===== src/rtl/mmio_bus_ctrl.sv =====
// Memory-mapped I/O controller between the CPU and RAM.
// Output registers, sampled input ports and sticky change events share one read path.
module mmio_bus_ctrl #(
   parameter int DATA_W  = 16,
   parameter int ADDR_W  = 9,
   parameter int NUM_OUT = 2,
   parameter int NUM_IN  = 2
) (
   input  logic                      i_clk,
   input  logic                      i_reset,
   input  logic [1:0]                i_mem_cmd,
   input  logic [ADDR_W-1:0]         i_mem_addr,
   input  logic [DATA_W-1:0]         i_write_data,
   output logic [DATA_W-1:0]         o_read_data,
   output logic                      o_rd_valid,
   output logic                      o_ram_we,
   input  logic [DATA_W-1:0]         i_ram_dout,
   output logic [NUM_OUT*DATA_W-1:0] o_out_port,
   input  logic [NUM_IN*DATA_W-1:0]  i_in_port
);

   localparam int OW = ADDR_W - 1;
   localparam int Q  = 2 ** (ADDR_W - 3);

   localparam logic [1:0] MREAD  = 2'b01;
   localparam logic [1:0] MWRITE = 2'b10;

   logic [OW-1:0]     w_ofs;
   logic              w_io;
   logic              w_rd;
   logic              w_wr;

   logic [DATA_W-1:0] r_out [NUM_OUT];
   logic [DATA_W-1:0] r_smp [NUM_IN];
   logic [DATA_W-1:0] r_evt [NUM_IN];
   logic [DATA_W-1:0] w_in  [NUM_IN];
   logic [DATA_W-1:0] w_chg [NUM_IN];

   logic [NUM_OUT-1:0] w_out_hit;
   logic [NUM_IN-1:0]  w_in_hit;
   logic [NUM_IN-1:0]  w_evt_hit;
   logic [DATA_W-1:0]  w_sel_data;

   logic              r_valid;
   logic              r_src_ram;
   logic [DATA_W-1:0] r_rdata;

   assign w_ofs = i_mem_addr[OW-1:0];
   assign w_io  = i_mem_addr[ADDR_W-1];
   assign w_rd  = (i_mem_cmd == MREAD);
   assign w_wr  = (i_mem_cmd == MWRITE);

   assign o_ram_we = w_wr & ~w_io;

   for (genvar g = 0; g < NUM_IN; g++) begin : g_in
      assign w_in[g]  = i_in_port[g*DATA_W +: DATA_W];
      assign w_chg[g] = w_in[g] ^ r_smp[g];
   end

   for (genvar g = 0; g < NUM_OUT; g++) begin : g_out
      assign o_out_port[g*DATA_W +: DATA_W] = r_out[g];
   end

   // Address decode of the I/O window and selection of the read source data.
   always_comb begin
      w_out_hit  = '0;
      w_in_hit   = '0;
      w_evt_hit  = '0;
      w_sel_data = '0;
      for (int i = 0; i < NUM_OUT; i++) begin
         if (w_io && (w_ofs == OW'(i))) begin
            w_out_hit[i] = 1'b1;
            w_sel_data   = r_out[i];
         end
      end
      for (int i = 0; i < NUM_IN; i++) begin
         if (w_io && (w_ofs == OW'(Q + i))) begin
            w_in_hit[i] = 1'b1;
            w_sel_data  = w_in[i];
         end
         if (w_io && (w_ofs == OW'(2 * Q + i))) begin
            w_evt_hit[i] = 1'b1;
            w_sel_data   = r_evt[i];
         end
      end
   end

   // Read pipeline stage: capture the selected source for the next cycle.
   always_ff @(posedge i_clk) begin
      if (i_reset) begin
         r_valid   <= 1'b0;
         r_src_ram <= 1'b0;
         r_rdata   <= '0;
      end else begin
         r_valid   <= w_rd;
         r_src_ram <= w_rd & ~w_io;
         r_rdata   <= w_rd ? w_sel_data : '0;
      end
   end

   assign o_rd_valid  = r_valid;
   assign o_read_data = r_src_ram ? i_ram_dout : r_rdata;

   // Output registers loaded by CPU writes into the OUT window.
   always_ff @(posedge i_clk) begin
      if (i_reset) begin
         for (int i = 0; i < NUM_OUT; i++) r_out[i] <= '0;
      end else begin
         for (int i = 0; i < NUM_OUT; i++) begin
            if (w_wr && w_out_hit[i]) r_out[i] <= i_write_data;
         end
      end
   end

   // Input sampling and sticky change events; a fresh change survives a clearing read.
   always_ff @(posedge i_clk) begin
      if (i_reset) begin
         for (int i = 0; i < NUM_IN; i++) begin
            r_smp[i] <= w_in[i];
            r_evt[i] <= '0;
         end
      end else begin
         for (int i = 0; i < NUM_IN; i++) begin
            r_smp[i] <= w_in[i];
            if (w_rd && w_evt_hit[i]) r_evt[i] <= w_chg[i];
            else                      r_evt[i] <= r_evt[i] | w_chg[i];
         end
      end
   end

endmodule


===== config.mk =====
export PLATFORM = ihp-sg13g2
export DESIGN_NAME = mmio_bus_ctrl
export DESIGN_NICKNAME = d
export VERILOG_FILES = /design/src/rtl/mmio_bus_ctrl.sv
export SDC_FILE = /design/constraint.sdc
export NUM_CORES = 1
export LEC_CHECK = 0
export BUFFER_PORTS_ARGS = -buffer_cell sg13g2_buf_2
export CAP_MARGIN = 20
export CORE_UTILIZATION = 45
export DETAILED_ROUTE_END_ITERATION = 7
export HOLD_SLACK_MARGIN = 0.02
export PLACE_DENSITY = 0.79
export SETUP_SLACK_MARGIN = 0.3
export SLEW_MARGIN = 15
export SYNTH_ARGS = -nofsm -noshare
export SYNTH_HDL_FRONTEND = slang
export SYNTH_SLANG_ARGS = --single-unit

===== constraint.sdc =====
create_clock -name i_clk -period 2.1 [get_ports i_clk]
set_input_delay 0.42 -clock i_clk [delete_from_list [all_inputs] [get_ports i_clk]]
set_output_delay 0.42 -clock i_clk [all_outputs]
set_load 0.02 [all_outputs]

# == After elaboration in Yosys (flattened, before gate mapping) ==
# Memories as Yosys holds them, arrays and structs flattened.
# Index checks and enable logic that the tools add are counted.
# op_classes
bitwise_logic,16
n_reduce_logical,12
muxes,40
eq_ne,7
# ops
operator,count
2-to-1 mux 16 bit,15
OR 16 bit,2
XOR 16 bit,2
2-to-1 mux 1 bit,25
equality test 8 x 7 -> 1 bit (second input constant),2
equality test 8 bit (second input constant),2
logical AND 1 bit,10
equality test 8 x 1 -> 1 bit (second input constant),1
logical NOT 8 bit,1
OR 1 bit,8
bitwise AND 1 bit,2
equality test 2 x 1 -> 1 bit (second input constant),1
equality test 2 bit (second input constant),1
inverter 1 bit,2
OR reduction 2 bit,1
# totals
input_bits,77
wordCells,81
memories,3
ramBits,96
out_inout_bits,50
register_bits,18
# memory_table
name,words,word_bits,rd,rd_clocked_by_memory_dff,wr,line,rtl
r_evt,2,16,2,0,2,35,logic [DATA_W-1:0] r_evt [NUM_IN];
r_out,2,16,2,0,2,33,logic [DATA_W-1:0] r_out [NUM_OUT];
r_smp,2,16,2,0,2,34,logic [DATA_W-1:0] r_smp [NUM_IN];

# == Depth between registers and ports, before layout ==
# Gate-level depths: netlist (run 1).
# depth
ltp_word,9
mapped_depth,8
depth_no_buf,4

# == Worst setup path before layout (run 1) ==
# Ideal clock, no wire load.
# synth_timing
kind,input-to-reg
start,input i_mem_addr[7]
end,memory r_out[0][0]
path_slack_ps,727
stages,8
t_required_ps,1978
arrival_time_ps,1251
setup_ps,122
n_path_buf,4
path_cell_list,buf_8 -> nor3_2 -> and3_1 -> buf_2 -> and3_2 -> buf_8 -> buf_16 -> mux2_1
# synth_lines
item,line,rtl
from (decl),12,"input logic [ADDR_W-1:0] i_mem_addr,"
to (decl),33,

# == Worst setup path after layout (run 1) ==
# layout_timing
start,register r_src_ram
end,output o_read_data[11]
# layout_via
elab_chain_cells,1
# layout_rtl
item,line,rtl
from (decl),45,logic r_src_ram;
from (signal assigned),96,r_src_ram <= w_rd & ~w_io;
2-to-1 mux 16 bit,102,assign o_read_data = r_src_ram ? i_ram_dout : r_rdata;
to (decl),14,"output logic [DATA_W-1:0] o_read_data,"
# Every way passes these cells.

==> results of run 1 <==
-- layout make-up --
| class | instances | share of cell area |
|---|---|---|
| Clock buffer | 49 | 0.112 |
| Clock inverter | 14 | 0.00569 |
| Inverter | 2 | 0.000812 |
| Multi-Input combinational cell | 296 | 0.292 |
| Sequential cell | 114 | 0.417 |
| Tie cell | 114 | 0.0617 |
| Timing Repair Buffer | 172 | 0.111 |
-- state kept, by name, summed over array words and instances (netlist names) --
name,cells
r_rdata,16
o_rd_valid,1
r_src_ram,1
r_smp,32
r_out,32
r_evt,32
-- cell families after synthesis --
| kind of cell | after synthesis | share of synthesized area |
|---|---|---|
| AOI/OAI and AO/OA | 95 | 0.0920 |
| xor gates and xnor gates | 32 | 0.0468 |
| buffers and inverters | 40 | 0.0436 |
| DFF | 114 | 0.562 |
| muxes | 75 | 0.159 |
| other | 1 | 0.000730 |
| and+or+nand+nor | 94 | 0.0957 |
-- critical path, stage by stage (launching register included) --
cell and delay, ps:
dfrbpq_1 190, buf_1 200, mux2_1 210, buf_2 100
-- path summary, 6_finish.rpt --
check	from	endpoint	slack (ps)	depth (start not counted)
max	r_src_ram$_SDFF_PP0_	o_read_data[11]	610	3
max reg2reg	r_out[0][1]$_DFFE_PP_	r_rdata[1]$_SDFF_PP0_	1310	4
min reg2reg	r_evt[1][4]$_DFF_P_	r_evt[1][4]$_DFF_P_	300	2
min	i_in_port[4]	r_smp[0][4]$_DFF_P_	160	1
-- cells in the mapped netlist (all sizes together) --
| cell type | instances | share of area |
|---|---|---|
| dfrbpq | 114 | 0.56 |
| mux2 | 64 | 0.12 |
| o21ai | 39 | 0.036 |
| buf | 38 | 0.043 |
| a21oi | 37 | 0.034 |
| nor2b | 37 | 0.034 |
| xnor2 | 32 | 0.047 |
| and4 | 16 | 0.023 |
| a22oi | 14 | 0.015 |
| nor2 | 14 | 0.011 |
| mux4 | 11 | 0.042 |
| a221oi | 5 | 0.0073 |
| nand3 | 5 | 0.0046 |
| or2 | 5 | 0.0046 |
| and2 | 3 | 0.0027 |
| nand2b | 3 | 0.0027 |
| nand3b | 3 | 0.0038 |
| and3 | 2 | 0.0026 |
| inv | 2 | 0.0011 |
| nand2 | 2 | 0.0015 |
| nand4 | 2 | 0.0022 |
| nor3 | 2 | 0.0033 |
| tiehi | 1 | 0.00073 |
-- routing by layer --
layer,GRT usage,vias up,share of wire,wire length (um)
Metal1,-,2219,-,-
Metal4,0.00305,0,0.051,1090
Metal2,0.228,1955,0.52,11300
Metal3,0.132,131,0.43,9200
Metal5,0,-,0,0
-- stage by stage --
| stage | std cells | hold WS (ps) |
|---|---|---|
| finish | 761 | 162 |
| global route | 761 | 132 |
| CTS | 761 | 149 |
| detailed placement | 698 | 295 |
| global placement | 698 | 291 |
| floorplan | 564 | 280 |
-- report_power, final --
part | internal [W] | total [W] | switching [W]
registers | 0.00301 | 0.00304 | 0.0000268
clock network | 0.00227 | 0.00314 | 0.000871
logic | 0.000133 | 0.000289 | 0.000156
==> out/metrics.cfg, run 1 <==
[floorplanning]
die_area_sq_um = 33700
num_tap_cells = 0
io_pins = 127
core_area_sq_um = 21300
die_y_um = 184
initial_core_util = 0.466
die_width_um = 184
rows = 38

[global_routing]
grt_pass1_vias = 4661
grt-ovfl-total = 0
grt_max_degree = 17
grt_util_all_layers = 0.0881
antenna_found_initial = 0
grt_pass1_wl_um = 33200

[sta]
worstMarginPinSlew_ps = 338
drv_fanout = 1
setup_viol = 0
setup_ws_ps = 607
drv_slew = 0
tns_ps = 0
timing_hold_violations_final = 0
clock.fmax_mhz = 670
skew_ps = 18.3
layout_worst_path_cycle_share = 0.711
rsz0062_at_grt = no
period_needed_ps = 1490
slew_headroom = 0.865

[worst_hold_path]
hp-class = in2reg

[placement]
numPortBuffers = 126
placed_cell_area_sq_um = 11800
finalWeightedCongestion = 0.507
dp_hpwl_um = 16300
post-place-ws_ps = 395

[clocking]
cts_resized = 0
tritoncts = built
cts_setup_buffers = 0
cts_made_buffers = 49
clk_latency_ps = 370
cts_root_buf = buf_8
clk_pin_slew_worst_paths_ps = 20
cts_max_level = 5
cts_hold_buf = 0
clock_sinks = 114
clockBufferDepth = 3

[route]
post_drt_wl_per_cell_um = 28.3
first_iter_violations = 249
vias = 4305
totalWireLength_um = 21600
firstDrtPassIters = 4
drc = 0
antenna_left = 0
vias_per_cell = 5.66

[worst_setup_path]
cp-end-kind = primary output
start_kind = flip-flop
required_ps = 1680
cp_max_fo = 8
worstPathArrival_ps = 1070
path_class = reg2out

[final_layout]
layout_commonest_cell = buf_2
fillers = 1000
multi_input_area_sq_um = 3910
final-seq-area_sq_um = 5580
antenna_cells = 0
drive_above_1_share = 0.238
finalInstanceArea_sq_um = 13400
fin_nets = 826
final_core_util = 0.629
final_cell_mix = buf_2 (127), dfrbpq_1 (114), tiehi (114)
area_growth_pct = 34.9

[synth]
synth-seq-area-share = 0.562
synth_cells = 451
syn_area_per_cell_sq_um = 22.0
ys_seq_elements = 114
synth_cell_type_count = 29
syn_area_sq_um = 9940
synth-warning-count = 1

[power]
peakVddDrop_mv = 13.6
power_w = 0.00647
p_per_area_nw_per_um2 = 483
p_leak_nw = 605

[flow_run]
maxCapViolCount = 0

[run_status]
status = finished with violations
violations = fanout limit

No activity file was read; power rests on OpenSTA's default activity.
==> inputs of run 2 (changes only) <==
--- a/config.mk
+++ b/config.mk
@@ -10,7 +10,7 @@
 export CORE_UTILIZATION = 45
 export DETAILED_ROUTE_END_ITERATION = 7
 export HOLD_SLACK_MARGIN = 0.02
-export PLACE_DENSITY = 0.79
+export PLACE_DENSITY = 0.82
 export SETUP_SLACK_MARGIN = 0.3
 export SLEW_MARGIN = 15
 export SYNTH_ARGS = -nofsm -noshare
==> constraint.sdc (replaced) <==
create_clock -name i_clk -period 1.2 [get_ports i_clk]
set_input_delay 0.24 -clock i_clk [delete_from_list [all_inputs] [get_ports i_clk]]
set_output_delay 0.24 -clock i_clk [all_outputs]
set_load 0.02 [all_outputs]
==> run 2 against run 1 <==
  * The flow still finishes with violations (fanout limit)
  * Wire length increased by 42%
  * Flip-flop and latch count unchanged
  * Sequential power grew 76%
  * Critical endpoint is now o_read_data[3]
  * Largest power group unchanged
==> out/metrics.cfg, run 2 (synthesized netlist as in run 1, its figures left out) <==
[run_status]
status = finished with violations
violations = fanout limit

[final_layout]
layout_commonest_cell = tiehi
largestRegisters = r_evt: 32 flops, r_out: 32 flops, r_smp: 32 flops
fin_nets = 925
antenna_cells = 0
finalNonFillerCells = 860
area_growth_pct = 57.0
final_core_util = 0.732
drive_above_1_share = 0.300
final_cell_mix = tiehi (114), buf_2 (96), buf_8 (94)
finalInstanceArea_sq_um = 15600

[sta]
tns_ps = 0
period_needed_ps = 1170
timing_hold_violations_final = 0
setup_viol = 0
drv_slew = 0
drv_fanout = 1
slew_headroom = 0.909
skew_ps = 13.6
worstMarginPinSlew_ps = 229
rsz0062_at_grt = yes
layout_worst_path_cycle_share = 0.972
clock.fmax_mhz = 857
setup_ws_ps = 33.3

[floorplanning]
num_tap_cells = 0
die_width_um = 184
die_area_sq_um = 33700
io_pins = 127
rows = 38
core_area_sq_um = 21300
initial_core_util = 0.466
die_y_um = 184

[worst_setup_path]
start_kind = flip-flop
cp_max_fo = 7
timing.rr.start = r_out[0][7]$_DFFE_PP_
path_class = reg2out
r2r_setup_slack_ps = 250
r2r_cells = 5
cp-end-kind = primary output
worstPathArrival_ps = 930
required_ps = 960
r2r-end = r_rdata[7]$_SDFF_PP0_

[clocking]
cts_made_buffers = 49
clockBufferDepth = 3
cts_root_buf = buf_8
clk_pin_slew_worst_paths_ps = 20
clock_sinks = 114
tritoncts = built
clk_latency_ps = 380
cts_max_level = 5

[global_routing]
grt-ovfl-total = 0
grt_pass1_wl_um = 42000
grt_pass1_vias = 5350
grt_max_degree = 17
grt_util_all_layers = 0.115
antenna_found_initial = 0

[placement]
post-place-ws_ps = -93.3
numPortBuffers = 126
placed_cell_area_sq_um = 12200
dp_cells = 716
dp_hpwl_um = 17000
finalWeightedCongestion = 0.543

[route]
first_iter_violations = 642
vias_per_cell = 6.38
antenna_left = 0
wl_metal3_um = 12400
vias = 5488
post_drt_wl_per_cell_um = 35.7
firstDrtPassIters = 5
topRoutingLayerUsed = Metal5
metal4WireLength_um = 3170
drc = 0
metal2Wirelength_um = 14900
totalWireLength_um = 30700

[power]
peakVddDrop_mv = 6.52
p_leak_nw = 542
p_per_area_nw_per_um2 = 751

[flow_run]
maxCapViolCount = 0

[worst_hold_path]
min_delay_path_depth = 3
min_from = i_mem_addr[8]
holdPathEnd = r_src_ram$_SDFF_PP0_
hp-class = in2reg

-- run 2: cell types whose count changed in the layout (fill, tap and decap cells not counted), moves of 2 or more --
cell	previous run	this run
buf_8	33	94
dfrbpq_1	114	80
dfrbpq_2	0	34
buf_1	44	76
buf_2	127	96
dlygate4sd3_1	0	31
buf_16	16	20
a21oi_1	37	34
a21oi_2	0	3
nor2_1	13	11
nor2_2	1	3
-- run 2: per-layer routing --
| metal | track usage | vias up |
|---|---|---|
| Metal1 | - | 2421 |
| Metal2 | 0.293 | 2654 |
| Metal3 | 0.167 | 395 |
| Metal4 | 0.0146 | 18 |
| Metal5 | 0 | - |
-- run 2: critical path, stage by stage (launching register included) --
cell      delay [ps]
dfrbpq_2         200
buf_8             90
mux2_1           180
buf_8             90
-- run 2: worst max path at each step --
stage,slack [ps],start,end
floorplan,20,i_mem_addr[7],r_out[0][0]$_DFFE_PP_
global placement,-50,i_mem_addr[4],r_out[0][29]$_DFFE_PP_
detailed placement,-90,i_mem_addr[8],r_out[0][24]$_DFFE_PP_
CTS,10,r_src_ram$_SDFF_PP0_,o_read_data[2]
global route,-10,r_src_ram$_SDFF_PP0_,o_read_data[15]
finish,30,r_src_ram$_SDFF_PP0_,o_read_data[3]
-- run 2: layout make-up --
class	instances	area, sq um
clock inverter	14	76.2
timing repair buffer	271	3590
tie	114	827
sequential	114	5650
clock buffer	49	1500
multi-input combinational	296	3940
fill	772	5700
inverter	2	10.9
-- run 2: stage by stage --
step	hold WS (ps)	power (W)
2_1_floorplan	272	0.00566
3_3_place_gp	291	0.00584
3_5_place_dp	299	0.00586
4_1_cts	61.6	0.0115
5_1_grt	77.1	0.0120
6_report	86.0	0.0117
-- run 2: what timing repair did --
item | in CTS | in global routing
hold endpoints to repair | 32 | 0
hold buffers | 32 | 0
endpoints found under the setup margin | 81 | 121
resized for setup | 76 | 41
setup buffers | 29 | 20
pin swaps | 1 | 23
-- run 2: power by group --
part / switching, W / internal [W]
logic: 0.000358 / 0.000348
registers: 0.0000637 / 0.00528
clock network: 0.00169 / 0.00398
==> inputs of run 3 (changes only) <==
--- a/config.mk
+++ b/config.mk
@@ -7,10 +7,10 @@
 export LEC_CHECK = 0
 export BUFFER_PORTS_ARGS = -buffer_cell sg13g2_buf_2
 export CAP_MARGIN = 20
-export CORE_UTILIZATION = 45
+export CORE_UTILIZATION = 30
 export DETAILED_ROUTE_END_ITERATION = 7
 export HOLD_SLACK_MARGIN = 0.02
-export PLACE_DENSITY = 0.82
+export PLACE_DENSITY = 0.61
 export SETUP_SLACK_MARGIN = 0.3
 export SLEW_MARGIN = 15
 export SYNTH_ARGS = -nofsm -noshare
==> run 3 against run 2 <==
  * Power is 2.2% lower
  * Flip-flop and latch count is the same
  * Largest power group unchanged
  * Setup slack got worse by 17 ps
  * The flow still finishes with violations (fanout limit)
  * Global-route usage down 5.0 points
  * Core utilization fell by 25 points
  * Wire length decreased by 25%
  * Maximum frequency decreased by 1.4%
==> out/metrics.cfg, run 3 (synthesized netlist as in run 1, its figures left out) <==
[final_layout]
largestRegisters = r_evt: 32 flops, r_out: 32 flops, r_smp: 32 flops
area_growth_pct = 57.7
drive_above_1_share = 0.297
final_cell_mix = tiehi (114), buf_8 (95), buf_2 (89)
layout_commonest_cell = tiehi
fin_nets = 921
antenna_cells = 0

[route]
wl_metal3_um = 10400
metal4WireLength_um = 252
totalWireLength_um = 23100
drc = 0
antenna_left = 0
post_drt_wl_per_cell_um = 26.9
vias = 4392
firstDrtPassIters = 4
metal2Wirelength_um = 12400
first_iter_violations = 151
vias_per_cell = 5.13

[power]
p_per_area_nw_per_um2 = 731
peakVddDrop_mv = 8.17
p_leak_nw = 1190
power_w = 0.0115

[global_routing]
grt_pass1_vias = 4784
grt_util_all_layers = 0.0650
grt_max_degree = 17
grt_pass1_wl_um = 34300
grt-ovfl-total = 0
antenna_found_initial = 0

[sta]
skew_ps = 3.22
setup_viol = 0
drv_slew = 0
setup_ws_ps = 16.2
clock.fmax_mhz = 845
slew_headroom = 0.905
drv_fanout = 1
layout_worst_path_cycle_share = 0.986
timing_hold_violations_final = 0
rsz0062_at_grt = yes
worstMarginPinSlew_ps = 238
period_needed_ps = 1180

[floorplanning]
num_tap_cells = 0
die_width_um = 217
core_area_sq_um = 32200
io_pins = 127
die_area_sq_um = 47100
die_y_um = 217
rows = 47
initial_core_util = 0.308

[worst_setup_path]
crit_slowest_cell = dfrbpq_2
r2r_setup_slack_ps = 360
slowest_delay_ps = 220
cp_top_family = flip-flops
cp_max_fo = 8
critPathBufInv = 2
path_cells = buf_8, mux2_1, buf_8
start_kind = flip-flop
r2r-end = r_rdata[5]$_SDFF_PP0_
worstPathArrival_ps = 940
cp-end-kind = primary output
r2r_cells = 5
path_class = reg2out
cpMostUsedCell = buf_8
timing.rr.start = r_out[0][5]$_DFFE_PP_
required_ps = 960

[worst_hold_path]
hp-class = in2reg
min_from = i_mem_addr[8]
holdPathEnd = r_src_ram$_SDFF_PP0_
min_delay_path_depth = 3

[placement]
dp_hpwl_um = 17300
finalWeightedCongestion = 0.538
post-place-ws_ps = -115
numPortBuffers = 126

[run_status]
status = finished with violations
violations = fanout limit

[clocking]
cts_root_buf = buf_8
clk_latency_ps = 360
cts_made_buffers = 49
cts_max_level = 5
clk_pin_slew_worst_paths_ps = 20
tritoncts = built
clockBufferDepth = 3
clock_sinks = 114

[flow_run]
maxCapViolCount = 0

-- run 3: area by class of cell --
| class | count | area, sq um |
|---|---|---|
| tie | 114 | 827 |
| clock buffer | 49 | 1500 |
| inverter | 2 | 10.9 |
| timing repair buffer | 267 | 3680 |
| sequential | 114 | 5650 |
| clock inverter | 14 | 76.2 |
| multi-input combinational | 296 | 3920 |
| fill | 1805 | 16600 |
-- run 3: layer usage --
metal,track usage,up-vias,share of wire
Metal5,0,-,0
Metal4,0,0,0.011
Metal3,0.107,41,0.45
Metal2,0.159,1942,0.54
Metal1,-,2409,-
-- run 3: stage by stage --
step / TNS [ps] / area, sq um / hold slack (ps) / std cells / utilization
floorplan: 0 / 10900 / 272 / 564 / -
global placement: -4850 / 12200 / 294 / 718 / 0.379
detailed placement: -5430 / 12200 / 298 / 718 / 0.379
CTS: -367 / 15100 / 90.7 / 840 / 0.469
global route: -693 / 15700 / 72.7 / 856 / 0.486
finish: 0 / 15700 / 89.9 / 856 / 0.486
-- run 3: tightest hold or removal path, delay by kind of cell --
kind,cells,cell delay (ps)
buf+inv,2,140
simple gates,1,40
-- run 3: how the worst max path moves through the flow --
stage          cells past startpoint                      to                  from  slack (ps)
6_report                           3         o_read_data[13]  r_src_ram$_SDFF_PP0_          20
3_3_place_gp                       7  r_evt[0][2]$_SDFF_PN0_         i_mem_addr[7]        -100
5_1_grt                            3         o_read_data[13]  r_src_ram$_SDFF_PP0_         -60
4_1_cts                            3         o_read_data[10]  r_src_ram$_SDFF_PP0_         -30
2_1_floorplan                      8   r_out[0][0]$_DFFE_PP_         i_mem_addr[7]          20
3_5_place_dp                       7  r_out[0][24]$_DFFE_PP_         i_mem_addr[7]        -120
-- run 3: report_power, final --
group	total, W	internal, W	switching (W)
sequential	0.00532	0.00528	0.0000446
combinational	0.000628	0.000346	0.000282
clock	0.00550	0.00398	0.00152
total	0.0115	0.00960	0.00185
-- run 3: repair_timing --
action                     4_1_cts  5_1_grt
hold endpoints to repair        32        0
resized for setup               78       39
pin swaps                        1       29
setup endpoints to repair       95      101
setup buffers                   27       16
hold buffers                    32        0
